**src/rtl/delay_timer_fsm.sv**
```systemverilog
`default_nettype none
// ============================================================================
// Module   : delay_timer_fsm
// Desc     : Start/abort delay timer: counts N busy cycles, then flags done,
//            with optional auto-reload and optional sticky completion flag.
// Revision : 1.0 - initial release
// ============================================================================
module delay_timer_fsm #(
    parameter int unsigned CNT_W       = 8,
    parameter bit          DONE_STICKY = 1'b0
) (
    input  logic             clk_i,
    input  logic             rst_ni,
    input  logic             start_valid_i,
    output logic             start_ready_o,
    input  logic [CNT_W-1:0] cycles_i,
    input  logic             periodic_i,
    input  logic             abort_i,
    output logic             busy_o,
    output logic             done_o,
    output logic [CNT_W-1:0] count_o
);

    localparam logic [1:0]       c_idle    = 2'd0;
    localparam logic [1:0]       c_busy    = 2'd1;
    localparam logic [1:0]       c_done    = 2'd2;
    localparam logic [CNT_W-1:0] c_cnt_one = CNT_W'(1);

    logic [1:0]       r_state;
    logic [1:0]       w_state_nxt;
    logic [CNT_W-1:0] r_cnt;
    logic [CNT_W-1:0] w_cnt_nxt;
    logic [CNT_W-1:0] r_load;
    logic [CNT_W-1:0] w_load_nxt;
    logic             r_per;
    logic             w_per_nxt;

    logic             w_accept;
    logic             w_last;
    logic             w_in_done;

    assign start_ready_o = (r_state == c_idle);
    assign busy_o        = (r_state == c_busy);
    assign w_in_done     = (r_state == c_done);
    assign count_o       = r_cnt;

    assign w_accept = start_ready_o && start_valid_i;
    // Load is never zero while BUSY, so load-1 cannot underflow here.
    assign w_last   = (r_cnt == (r_load - c_cnt_one));

    always_comb begin
        w_state_nxt = r_state;
        w_cnt_nxt   = r_cnt;
        w_load_nxt  = r_load;
        w_per_nxt   = r_per;
        case (r_state)
            c_idle: begin
                if (w_accept) begin
                    w_load_nxt = cycles_i;
                    w_cnt_nxt  = '0;
                    if (cycles_i != '0) begin
                        w_state_nxt = c_busy;
                        w_per_nxt   = periodic_i;
                    end else begin
                        w_state_nxt = c_done;
                        w_per_nxt   = 1'b0;
                    end
                end
            end
            c_busy: begin
                if (abort_i) begin
                    w_state_nxt = c_idle;
                    w_cnt_nxt   = '0;
                    w_per_nxt   = 1'b0;
                end else if (w_last) begin
                    w_state_nxt = c_done;
                end else begin
                    w_cnt_nxt = r_cnt + c_cnt_one;
                end
            end
            c_done: begin
                if (abort_i) begin
                    w_state_nxt = c_idle;
                    w_cnt_nxt   = '0;
                    w_per_nxt   = 1'b0;
                end else if (r_per) begin
                    w_state_nxt = c_busy;
                    w_cnt_nxt   = '0;
                end else begin
                    w_state_nxt = c_idle;
                end
            end
            default: begin
                w_state_nxt = c_idle;
                w_cnt_nxt   = '0;
                w_per_nxt   = 1'b0;
            end
        endcase
    end

    always_ff @(posedge clk_i or negedge rst_ni) begin
        if (!rst_ni) begin
            r_state <= c_idle;
            r_cnt   <= '0;
            r_load  <= '0;
            r_per   <= 1'b0;
        end else begin
            r_state <= w_state_nxt;
            r_cnt   <= w_cnt_nxt;
            r_load  <= w_load_nxt;
            r_per   <= w_per_nxt;
        end
    end

    generate
        if (DONE_STICKY) begin : g_done_sticky
            logic r_sticky;

            // Set only by a non-periodic completion that is not being aborted.
            always_ff @(posedge clk_i or negedge rst_ni) begin
                if (!rst_ni) begin
                    r_sticky <= 1'b0;
                end else if (abort_i || w_accept) begin
                    r_sticky <= 1'b0;
                end else if (w_in_done) begin
                    r_sticky <= !r_per;
                end else if (!start_ready_o) begin
                    r_sticky <= 1'b0;
                end
            end

            assign done_o = w_in_done | r_sticky;
        end else begin : g_done_pulse
            assign done_o = w_in_done;
        end
    endgenerate

endmodule
`default_nettype wire

```
**config.mk**
```make
export PLATFORM = ihp-sg13g2
export DESIGN_NAME = delay_timer_fsm
export DESIGN_NICKNAME = d
export VERILOG_FILES = /design/src/rtl/delay_timer_fsm.sv
export SDC_FILE = /design/constraint.sdc
export NUM_CORES = 1
export LEC_CHECK = 0
export BUFFER_PORTS_ARGS = -buffer_cell sg13g2_buf_2
export CORE_AREA = 22 22 85 88
export CTS_CLUSTER_SIZE = 6
export DETAILED_ROUTE_END_ITERATION = 10
export DIE_AREA = 0 0 107 110
export PLACE_DENSITY_LB_ADDON = 0.08
export SLEW_MARGIN = 30
export SYNTH_ARGS = -nofsm -noshare
export SYNTH_HDL_FRONTEND = slang
export SYNTH_SLANG_ARGS = --single-unit
```
**constraint.sdc**
```tcl
create_clock -name clk_i -period 2.8 [get_ports clk_i]
set_input_delay 0.14 -clock clk_i [delete_from_list [all_inputs] [get_ports clk_i]]
set_output_delay 0.14 -clock clk_i [all_outputs]
set_load 0.02 [all_outputs]
```
# Yosys cells after proc, flatten, opt, wreduce, memory -nomap -nowiden
# Cells that the tools add are included.
[classes]
add_sub_neg = 2
mul = 0
div = 0
n_lt_le_gt_ge = 0
n_eq_ne = 8
shifts = 0
mux = 17
n_bitwise = 0
reduce_logical = 8
[ops]
columns = ["operator", "n"]
rows = [
  ["2-to-1 mux 8 bit", 5],
  ["case mux 8 bit (3 select lines)", 1],
  ["adder 8 x 1 -> 8 bit, second input constant", 1],
  ["== test 8 bit", 1],
  ["2-to-1 mux 2 bit", 4],
  ["nonzero test 8 bit", 1],
  ["subtractor 8 x 1 -> 8 bit, second input constant", 1],
  ["!= test 3 x 2 -> 1 bit, second input constant", 2],
  ["case mux 2 bit (3 select lines)", 1],
  ["AND reduction 2 bit", 3],
  ["2-to-1 mux 1 bit", 5],
  ["!= test 2 x 1 -> 1 bit, second input constant", 2],
  ["!= test 3 bit, second input constant", 1],
  ["AND reduction 3 bit", 1],
  ["== test 2 x 1 -> 1 bit, second input constant", 1],
  ["== test 2 bit, second input constant", 1],
  ["logical NOT 2 bit", 1],
  ["case mux 1 bit (2 select lines)", 1],
  ["OR reduction 2 bit", 1],
  ["logical AND 1 bit", 1],
]
[totals]
reg_bits = 19
latch_bits = 0
ramBits = 0
mem_bits_ro = 0
in_bits = 13
out_inout_bits = 11
word_cells = 39
n_memories = 0

# Longest topological paths before layout
# Gate-level depths: netlist of the first run.
[logic_depth]
depth_word = 5
depth_mapped = 10
ltp_nobuf = 7

# Worst setup path before layout of the first run
# Ideal clock, no wire load.
[synth_path]
kind = "register to register"
start = "reg r_load[1]"
end = "reg r_cnt[0] (netlist: count_o[0])"
setup_ns = 0.126
t_arrival_ns = 1.256
required_time_ns = 2.674
setup_slack_ns = 1.418
path_stages_with_launch = 10
path_buffers = 2
period_less_slack_ns = 1.382
path_cell_list = "dfrbpq_1 -> nor4_2 -> and2_2 -> xnor2_1 -> nand3b_1 -> a221oi_1 -> buf_4 -> buf_16 -> nand2b_1 -> a22oi_1"
[synth_between]
elab_chain_cells = 4
[synth_lines]
columns = ["item", "line", "rtl"]
rows = [
  ["start, declared", "33", "logic [CNT_W-1:0] r_load;"],
  ["start signal, assigned", "110", "r_load <= w_load_nxt;"],
  ["subtractor 8 x 1 -> 8 bit", "49", "assign w_last = (r_cnt == (r_load - c_cnt_one));"],
  ["== test 8 bit", "49", ""],
  ["!= test 3 bit (no line)", "-", ""],
  ["AND reduction 3 bit (no line)", "-", ""],
  ["end signal, assigned", "109", "r_cnt <= w_cnt_nxt;"],
  ["end, declared", "31", "logic [CNT_W-1:0] r_cnt;"],
]
# No other way between the ends.
# A chain may end at the register's enable or synchronous reset.

# Worst setup path after layout of the first run
[layout_path]
start = "reg r_load[1]"
end = "reg r_cnt[7] (netlist: count_o[7])"
# Same word-level chain as after synthesis.

==> flow_summary.ini, run 1 <==
[outcome]
status = completed

[floorplanning]
die-area_sq_um = 11800
die_h_um = 110
num_rows = 17
pin_count = 24
die_x_um = 107
start_util_pct = 55.1
tapCellCount = 0
fp.coreArea_sq_um = 4040

[yosys]
synth-seq-area-share_pct = 41.8
synth_cell_types = 30
syn_area_sq_um = 2220
netlist.area_leader.share_pct = 41.8
yosys_warnings = 1
syn_inst = 138
ys_ff_latch = 19
synth_area_leaders = dfrbpq_1 42%, mux2_1 7.3%, o21ai_1 6.5%
avgSynthCellArea_sq_um = 16.1
syn_nets = 151
synth.largest_area_cell = dfrbpq_1
ys.flop_type = dfrbpq_1

[critical_path]
cp_max_fo = 8
rr_worst_depth = 8
reg2reg_from = r_load[1]$_DFFE_PN0P_
cp.arrival_ps = 1710
required_ps = 2880
crit_chain = nor4_2 > and2_2 > xnor2_1 > nand3b_1 > a221oi_1 > buf_1 > or4_2 > nand3_1
critPathLaunch = r_load[1]$_DFFE_PN0P_
start_kind = register
crit_slowest_cell = dfrbpq_1
crit_type = register to register
critPathCaptureType = register
critical-path-max-stage-delay_ps = 260

[timing]
setup_tns_ps = 0
slew_headroom_pct = 86.5
skew_ps = 3.43
whs_ps = 138
period_share_pct = 58.0
rsz0062_at_grt = no
finalHoldViolCount = 0
tightest_slew_ps = 339
finalSetupViolCount = 0
fin_ws_ps = 1180
fmax_mhz = 616
drv_slew = 0
drv_fanout = 0
fin_crit_ps = 1620

[cells_and_area]
final_cell_mix = 28 x buf_2, 19 x dfrbpq_1, 16 x o21ai_1, 12 x nor2_1, 10 x nand2_1
n_fill_cell = 220
antenna-diode-count = 0
drive_gt1_share_pct = 23.1
final_nets = 183
multi_input_area_sq_um = 1160
layout_commonest_cell = buf_2
final_util_pct = 60.3
regArea_sq_um = 931
syn_to_final_growth_pct = 9.46

[global_route]
grt_pass1_vias = 1129
grt.total_usage_pct = 5.50
antenna_found_initial = 0
grt_max_degree = 9
grt_pass1_wl_mm = 7.01
gr-total-overflow = 0

[routing]
wl_mm = 4.30
vias = 1093
via_per_inst = 6.47
avgRoutedWirePerCell_um = 25.4
drt-pass1-iter-count = 4
drc_errors = 0
first_iter_violations = 66
ant_nets = 0

[placement]
post-place-ws_ps = 1210
place.gp.congestion = 0.495
hpwl_mm = 3.32
io_buffers = 23

[worst_hold_path]
hold_path_depth = 2
hp-class = primary input to register
hold_start = cycles_i[6]

[clocking]
numCtsBuffers = 5
clock_latency_ps = 200
cts_tree = built
htreeDepth = 2
cts_setup_buffers = 0
root_buffer = buf_2
cts_resized = 0
cts.clk_slew.worst_paths_ps = 60
clockBufferDepth = 2
cts.hold.buffers_added = 0
clock_sinks = 19

[flow_run]
cap_violations = 0

[power_and_ir_drop]
cellPowerDensity_nw_per_um2 = 293
total_leakage_power_uw = 0.112
ir_drop_uv = 1650
power_uw = 714
-- report_power, final --
part | switching, uW | internal [uW]
Sequential | 41.2 | 423
Clock | 60.6 | 36.6
Combinational | 76.9 | 75.9
-- area by class of cell --
type	instances	share of cell area [%]
inverters	7	1.56
multi-input cells	107	47.5
repair buffers	30	10.7
clock inverters	1	0.224
clock buffers	5	1.86
flip-flops and latches	19	38.2
-- flip-flops by register name (all words and copies together) (netlist names) --
register and count:
r_load 8, count_o 8, r_state 2, r_per 1
-- cells in the mapped netlist, types with 2 or more instances --
cell type and instances:
nor2b_1 5, or4_2 7, nand2_1 10, inv_1 7, nor3_1 4, nand3b_1 3
nor2_1 12, nor4_1 3, mux2_1 9, and2_1 6, nand3_1 8, xnor2_1 4
a22oi_1 6, dfrbpq_1 19, a21oi_1 4, o21ai_1 16, nand2b_1 2
-- metal layers --
| layer | share of wire [%] | track usage, % | vias to the layer above | wire [um] |
|---|---|---|---|---|
| Metal4 | 3.0 | 0 | 0 | 127 |
| Metal5 | 0 | 0 | - | 0 |
| Metal3 | 42 | 8.47 | 24 | 1810 |
| Metal2 | 55 | 14.1 | 500 | 2360 |
| Metal1 | - | - | 569 | - |
-- final timing paths --
check	endpoint	slack, ps
worst min-delay path	r_load[6]$_DFFE_PN0P_	140
worst max register to register	count_o[7]$_DFFE_PN0P_	1180
min in group asynchronous	r_state[0]$_DFFE_PN0P_	160
worst max-delay path	count_o[7]$_DFFE_PN0P_	1180
worst min register to register	r_per$_DFFE_PN0P_	340
max in group asynchronous	r_load[6]$_DFFE_PN0P_	2340
-- metrics by stage --
stage | instances | area [sq um]
global route | 169 | 2430
global placement | 163 | 2380
finish | 169 | 2430
floorplan | 138 | 2220
CTS | 169 | 2430
detailed placement | 163 | 2380
-- cells by family after synthesis --
| logic type | share of synthesized area, % |
|---|---|
| simple gates | 28.7 |
| compound gates | 11.7 |
| mux | 8.24 |
| buf+inv | 6.20 |
| xor+xnor | 3.26 |
| flops | 41.8 |
-- worst max-delay path, delay by kind of cell, from the launching register on --
kind / cells / cell delay (ps)
AOI/OAI and AO/OA: 1 / 210
DFF: 1 / 260
buffers and inverters: 1 / 220
xor gates and xnor gates: 1 / 90
and+or+nand+nor: 5 / 740
No activity file was read; power rests on OpenSTA's default activity.
==> inputs of run 2 (changes only) <==
--- a/config.mk
+++ b/config.mk
@@ -6,10 +6,10 @@
 export NUM_CORES = 1
 export LEC_CHECK = 0
 export BUFFER_PORTS_ARGS = -buffer_cell sg13g2_buf_2
-export CORE_AREA = 22 22 85 88
+export CORE_MARGIN = 22
+export CORE_UTILIZATION = 56
 export CTS_CLUSTER_SIZE = 6
 export DETAILED_ROUTE_END_ITERATION = 10
-export DIE_AREA = 0 0 107 110
 export PLACE_DENSITY_LB_ADDON = 0.08
 export SLEW_MARGIN = 30
 export SYNTH_ARGS = -nofsm -noshare
==> constraint.sdc (replaced) <==
create_clock -name clk_i -period 1.69 [get_ports clk_i]
set_input_delay 0.0845 -clock clk_i [delete_from_list [all_inputs] [get_ports clk_i]]
set_output_delay 0.0845 -clock clk_i [all_outputs]
set_load 0.02 [all_outputs]
==> run 2 against run 1 <==
  * Clock skew up 0.89 ps
  * First-iteration DRC count unchanged
  * Clock power up 64%
  * Die area down 2.7%
  * Fmax up 3.8%
  * Final cell count up 1.8%
  * Utilization up 4.4 points
  * Critical path type unchanged
  * Critical endpoint is now count_o[0]$_DFFE_PN0P_
  * Largest power group unchanged
==> flow_summary.ini, run 2 (same netlist as run 1, synthesis figures left out) <==
[power_and_ir_drop]
power_frac_seq_pct = 64.6
ir_drop_uv = 1870
cellPowerDensity_nw_per_um2 = 480
power.switching_uw = 292
total_leakage_power_uw = 0.0947
intPower_uw = 889
pwr-share-comb_pct = 21.8
pwr-share-clk_pct = 13.6
p_sw_share_pct = 24.8

[clocking]
clockBufferDepth = 2
cts.clk_slew.worst_paths_ps = 60
root_buffer = buf_2
htreeDepth = 2
cts_tree = built
clock_sinks = 19
cts.hold.buffers_added = 0
clock_latency_ps = 190
numCtsBuffers = 5

[global_route]
use_metal2_pct = 15.2
antenna_found_initial = 0
grt_util_metal4_pct = 0.0442
grt_max_degree = 9
metal3_usage_pct = 8.00
gr-total-overflow = 0
grt_pass1_vias = 1095
top_usage_layer = Metal2
grt.total_usage_pct = 5.55
grt_pass1_wl_mm = 6.78

[routing]
wl_metal4_um = 68
wl_metal2_mm = 2.37
via_per_inst = 6.48
wl_metal3_mm = 1.80
first_iter_violations = 66
drt-pass1-iter-count = 4
wl_mm = 4.24
ant_nets = 0
drc_errors = 0
avgRoutedWirePerCell_um = 24.6
vias = 1114

[placement]
io_buffers = 23
place.gp.congestion = 0.489
place_inst = 165
hpwl_mm = 3.28

[critical_path]
critical-path-max-stage-delay_ps = 250
cp_common_cell = buf_1
cp.arrival_ps = 1640
cp_max_fo = 6
start_kind = register
critPathCaptureType = register
crit_chain = nor4_2 > and2_2 > xnor2_1 > nand3b_1 > a221oi_1 > buf_1 > buf_1 > nand2b_1 > a22oi_1
r2r-end = count_o[0]$_DFFE_PN0P_
crit_type = register to register
rr_worst_depth = 9
reg2reg_from = r_load[2]$_DFFE_PN0P_
crit_slowest_cell = dfrbpq_1
critPathLaunch = r_load[2]$_DFFE_PN0P_
critPathCapture = count_o[0]$_DFFE_PN0P_
required_ps = 1760
r2r_slack_ps = 130

[flow_run]
cap_violations = 0

[outcome]
status = completed

[floorplanning]
die_h_um = 107
start_util_pct = 58.5
pin_count = 24
die-area_sq_um = 11500
fp.coreArea_sq_um = 3800
tapCellCount = 0
die_x_um = 107
num_rows = 16

[timing]
slew_headroom_pct = 87.4
drv_slew = 0
whs_ps = 86.5
tightest_slew_ps = 316
drv_fanout = 0
setup_tns_ps = 0
skew_ps = 4.33
rsz0062_at_grt = no
fin_crit_ps = 1560
period_share_pct = 92.6
finalHoldViolCount = 0
fmax_mhz = 639
finalSetupViolCount = 0

[cells_and_area]
layout_commonest_cell = buf_2
syn_to_final_growth_pct = 10.6
n_fill_cell = 205
drive_gt1_share_pct = 23.8
final_nets = 186
antenna-diode-count = 0
final_util_pct = 64.7
fin_cells = 172
final_cell_mix = 30 x buf_2, 19 x dfrbpq_1, 16 x o21ai_1, 12 x nor2_1, 10 x nand2_1

[worst_hold_path]
hp-class = primary input to async pin
run 2: worst min path at each step:
stage                 from                endpoint  slack, ps  cells past startpoint
6_report            rst_ni  r_state[0]$_DFFE_PN0P_         90                      1
5_1_grt        cycles_i[2]   r_load[2]$_DFFE_PN0P_         70                      2
4_1_cts             rst_ni  r_state[0]$_DFFE_PN0P_         90                      1
3_5_place_dp        rst_ni  r_state[0]$_DFFE_PN0P_        290                      1
3_3_place_gp        rst_ni  r_state[0]$_DFFE_PN0P_        290                      1
2_1_floorplan       rst_ni  count_o[0]$_DFFE_PN0P_        180                      0
run 2: area by class of cell:
type                    instances  area, sq um  share of cell area, %
multi-input cells             107         1160                   47.0
repair buffers                 33          285                   11.6
flip-flops and latches         19          931                   37.8
clock buffers                   5         45.4                   1.84
inverters                       7         38.1                   1.55
clock inverters                 1         5.44                  0.221
run 2: repair_timing:
action,in CTS,in global routing
setup buffers,0,1
endpoints found under the setup margin,0,7
resized for setup,0,2
run 2: metrics by stage:
step                      power [uW]  area (sq um)  worst slack, ps
after global placement          1020          2400              188
after floorplan                  949          2220              308
after detailed placement        1030          2400             48.5
final                           1180          2460              125
after CTS                       1180          2450             21.4
after global routing            1230          2460             6.59
run 2: power by group through the flow:
stage | logic, uW | registers (uW) | clock network [uW]
after floorplan | 182 | 767 | 0
after global placement | 250 | 771 | 0
after detailed placement | 255 | 774 | 0
after CTS | 257 | 763 | 163
after global routing | 287 | 774 | 173
final | 258 | 763 | 160
run 2: worst max-delay path, delay by kind of cell (launching register included):
kind | cells | cell delay (ps)
AND/OR/NAND/NOR | 4 | 590
AO/OA/AOI/OAI | 2 | 310
flip-flops | 1 | 250
buffers and inverters | 2 | 220
XOR/XNOR | 1 | 90
run 2: layer usage:
layer   vias to the layer above  share of wire (%)
Metal5                        -                  0
Metal4                        0                1.6
Metal1                      576                  -
Metal2                      520                 56
Metal3                       18                 42
==> inputs of run 3 (changes only) <==
--- a/config.mk
+++ b/config.mk
@@ -10,7 +10,9 @@
 export CORE_UTILIZATION = 56
 export CTS_CLUSTER_SIZE = 6
 export DETAILED_ROUTE_END_ITERATION = 10
+export MAX_ROUTING_LAYER = Metal4
 export PLACE_DENSITY_LB_ADDON = 0.08
+export RECOVER_POWER = 100
 export SLEW_MARGIN = 30
 export SYNTH_ARGS = -nofsm -noshare
 export SYNTH_HDL_FRONTEND = slang
==> run 3 against run 2 <==
  * Flip-flop and latch count unchanged
  * Combinational power down 3%
  * Setup slack better by 7.6 ps
==> flow_summary.ini, run 3 (same netlist as run 1, synthesis figures left out) <==
[clocking]
clock_sinks = 19
numCtsBuffers = 5
clock_latency_ps = 190
htreeDepth = 2
cts.clk_slew.worst_paths_ps = 60
cts_tree = built
cts.hold.buffers_added = 0
root_buffer = buf_2
clockBufferDepth = 2

[global_route]
grt_max_degree = 9
grt_pass1_vias = 1110
antenna_found_initial = 0
grt.total_usage_pct = 7.74
top_usage_layer = Metal2
grt_util_metal4_pct = 0.0442
use_metal2_pct = 15.1
grt_pass1_wl_mm = 6.77
gr-total-overflow = 0
metal3_usage_pct = 8.03

[floorplanning]
start_util_pct = 58.5
die_h_um = 107
die-area_sq_um = 11500
tapCellCount = 0
fp.coreArea_sq_um = 3800
num_rows = 16
die_x_um = 107
pin_count = 24

[timing]
skew_ps = 5.04
finalSetupViolCount = 0
tightest_slew_ps = 317
fin_crit_ps = 1560
finalHoldViolCount = 0
setup_tns_ps = 0
rsz0062_at_grt = no
slew_headroom_pct = 87.4
drv_slew = 0
drv_fanout = 0
period_share_pct = 92.1
fmax_mhz = 642

[cells_and_area]
layout_commonest_cell = buf_1
final_util_pct = 64.1
final_cell_area_sq_um = 2440
final_cell_mix = 20 x buf_1, 19 x dfrbpq_1, 18 x buf_2, 16 x o21ai_1, 12 x nor2_1
final_nets = 186
drive_gt1_share_pct = 16.9
antenna-diode-count = 0
syn_to_final_growth_pct = 9.62
n_fill_cell = 214

[critical_path]
required_ps = 1760
crit_type = register to register
cp.arrival_ps = 1620
cp_max_fo = 8
start_kind = register
rr_worst_depth = 8
crit_slowest_cell = dfrbpq_1
critical-path-max-stage-delay_ps = 250
crit_chain = nor4_2 > and2_2 > xnor2_1 > nand3b_1 > a221oi_1 > buf_2 > or4_2 > nand3_1
critPathCaptureType = register

[worst_hold_path]
hold_path_depth = 2
hp-class = primary input to register

[placement]
placed_area_sq_um = 2400
place.gp.congestion = 0.604
io_buffers = 23
hpwl_mm = 3.28

[flow_run]
cap_violations = 0

[routing]
wl_mm = 4.19
vias = 1108
ant_nets = 0
via_per_inst = 6.44
avgRoutedWirePerCell_um = 24.4
drc_errors = 0
first_iter_violations = 68
drt-pass1-iter-count = 4

[power_and_ir_drop]
total_leakage_power_uw = 0.0941
ir_drop_uv = 1870
cellPowerDensity_nw_per_um2 = 480

[outcome]
status = completed
run 3: changes by cell type in the layout (fill, tap and decap cells not counted):
cell,previous run,this run
buf_2,30,18
buf_1,8,20
run 3: layer usage:
metal	routed length (um)	part of all wire [%]
Metal5	0	0
Metal3	1770	42
Metal2	2320	55
Metal4	97	2.3
run 3: final cells by class:
class / count / area [sq um] / share of cell area [%]
timing repair buffer: 33 / 263 / 10.8
inverter: 7 / 38.1 / 1.56
clock buffer: 5 / 45.4 / 1.86
multi-input combinational: 107 / 1160 / 47.4
clock inverter: 1 / 5.44 / 0.223
sequential: 19 / 931 / 38.2
run 3: through the flow:
step,hold slack [ps],power [uW],std cells,setup WS [ps]
2_1_floorplan,182,949,138,308
3_3_place_gp,286,1020,165,188
3_5_place_dp,286,1030,165,48.5
4_1_cts,85.3,1180,171,21.4
5_1_grt,73.2,1230,172,6.51
6_report,88.9,1170,172,133
run 3: critical path: cells and delay by family (launching register included):
| family | cells | cell delay (ps) |
|---|---|---|
| and+or+nand+nor | 5 | 690 |
| buffers and inverters | 1 | 180 |
| xor gates and xnor gates | 1 | 90 |
| AOI/OAI and AO/OA | 1 | 230 |
| DFF | 1 | 250 |
run 3: power breakdown:
part | internal, uW | switching [uW]
logic | 122 | 129
registers | 700 | 62.4
clock network | 60.7 | 96.4
run 3: path summary, 6_finish.rpt:
kind,from,end,slack [ps]
setup / recovery,r_load[2]$_DFFE_PN0P_,count_o[5]$_DFFE_PN0P_,130
hold reg to reg,r_load[7]$_DFFE_PN0P_,r_load[7]$_DFFE_PN0P_,350
setup reg to reg,r_load[2]$_DFFE_PN0P_,count_o[5]$_DFFE_PN0P_,130
hold / removal,cycles_i[2],r_load[2]$_DFFE_PN0P_,90
min in group asynchronous,rst_ni,r_state[0]$_DFFE_PN0P_,150
max in group asynchronous,rst_ni,count_o[1]$_DFFE_PN0P_,1230
run 3: timing repair:
item	in CTS	in global routing
gates resized for setup	0	2
setup buffers	0	1
endpoints found under the setup margin	0	7
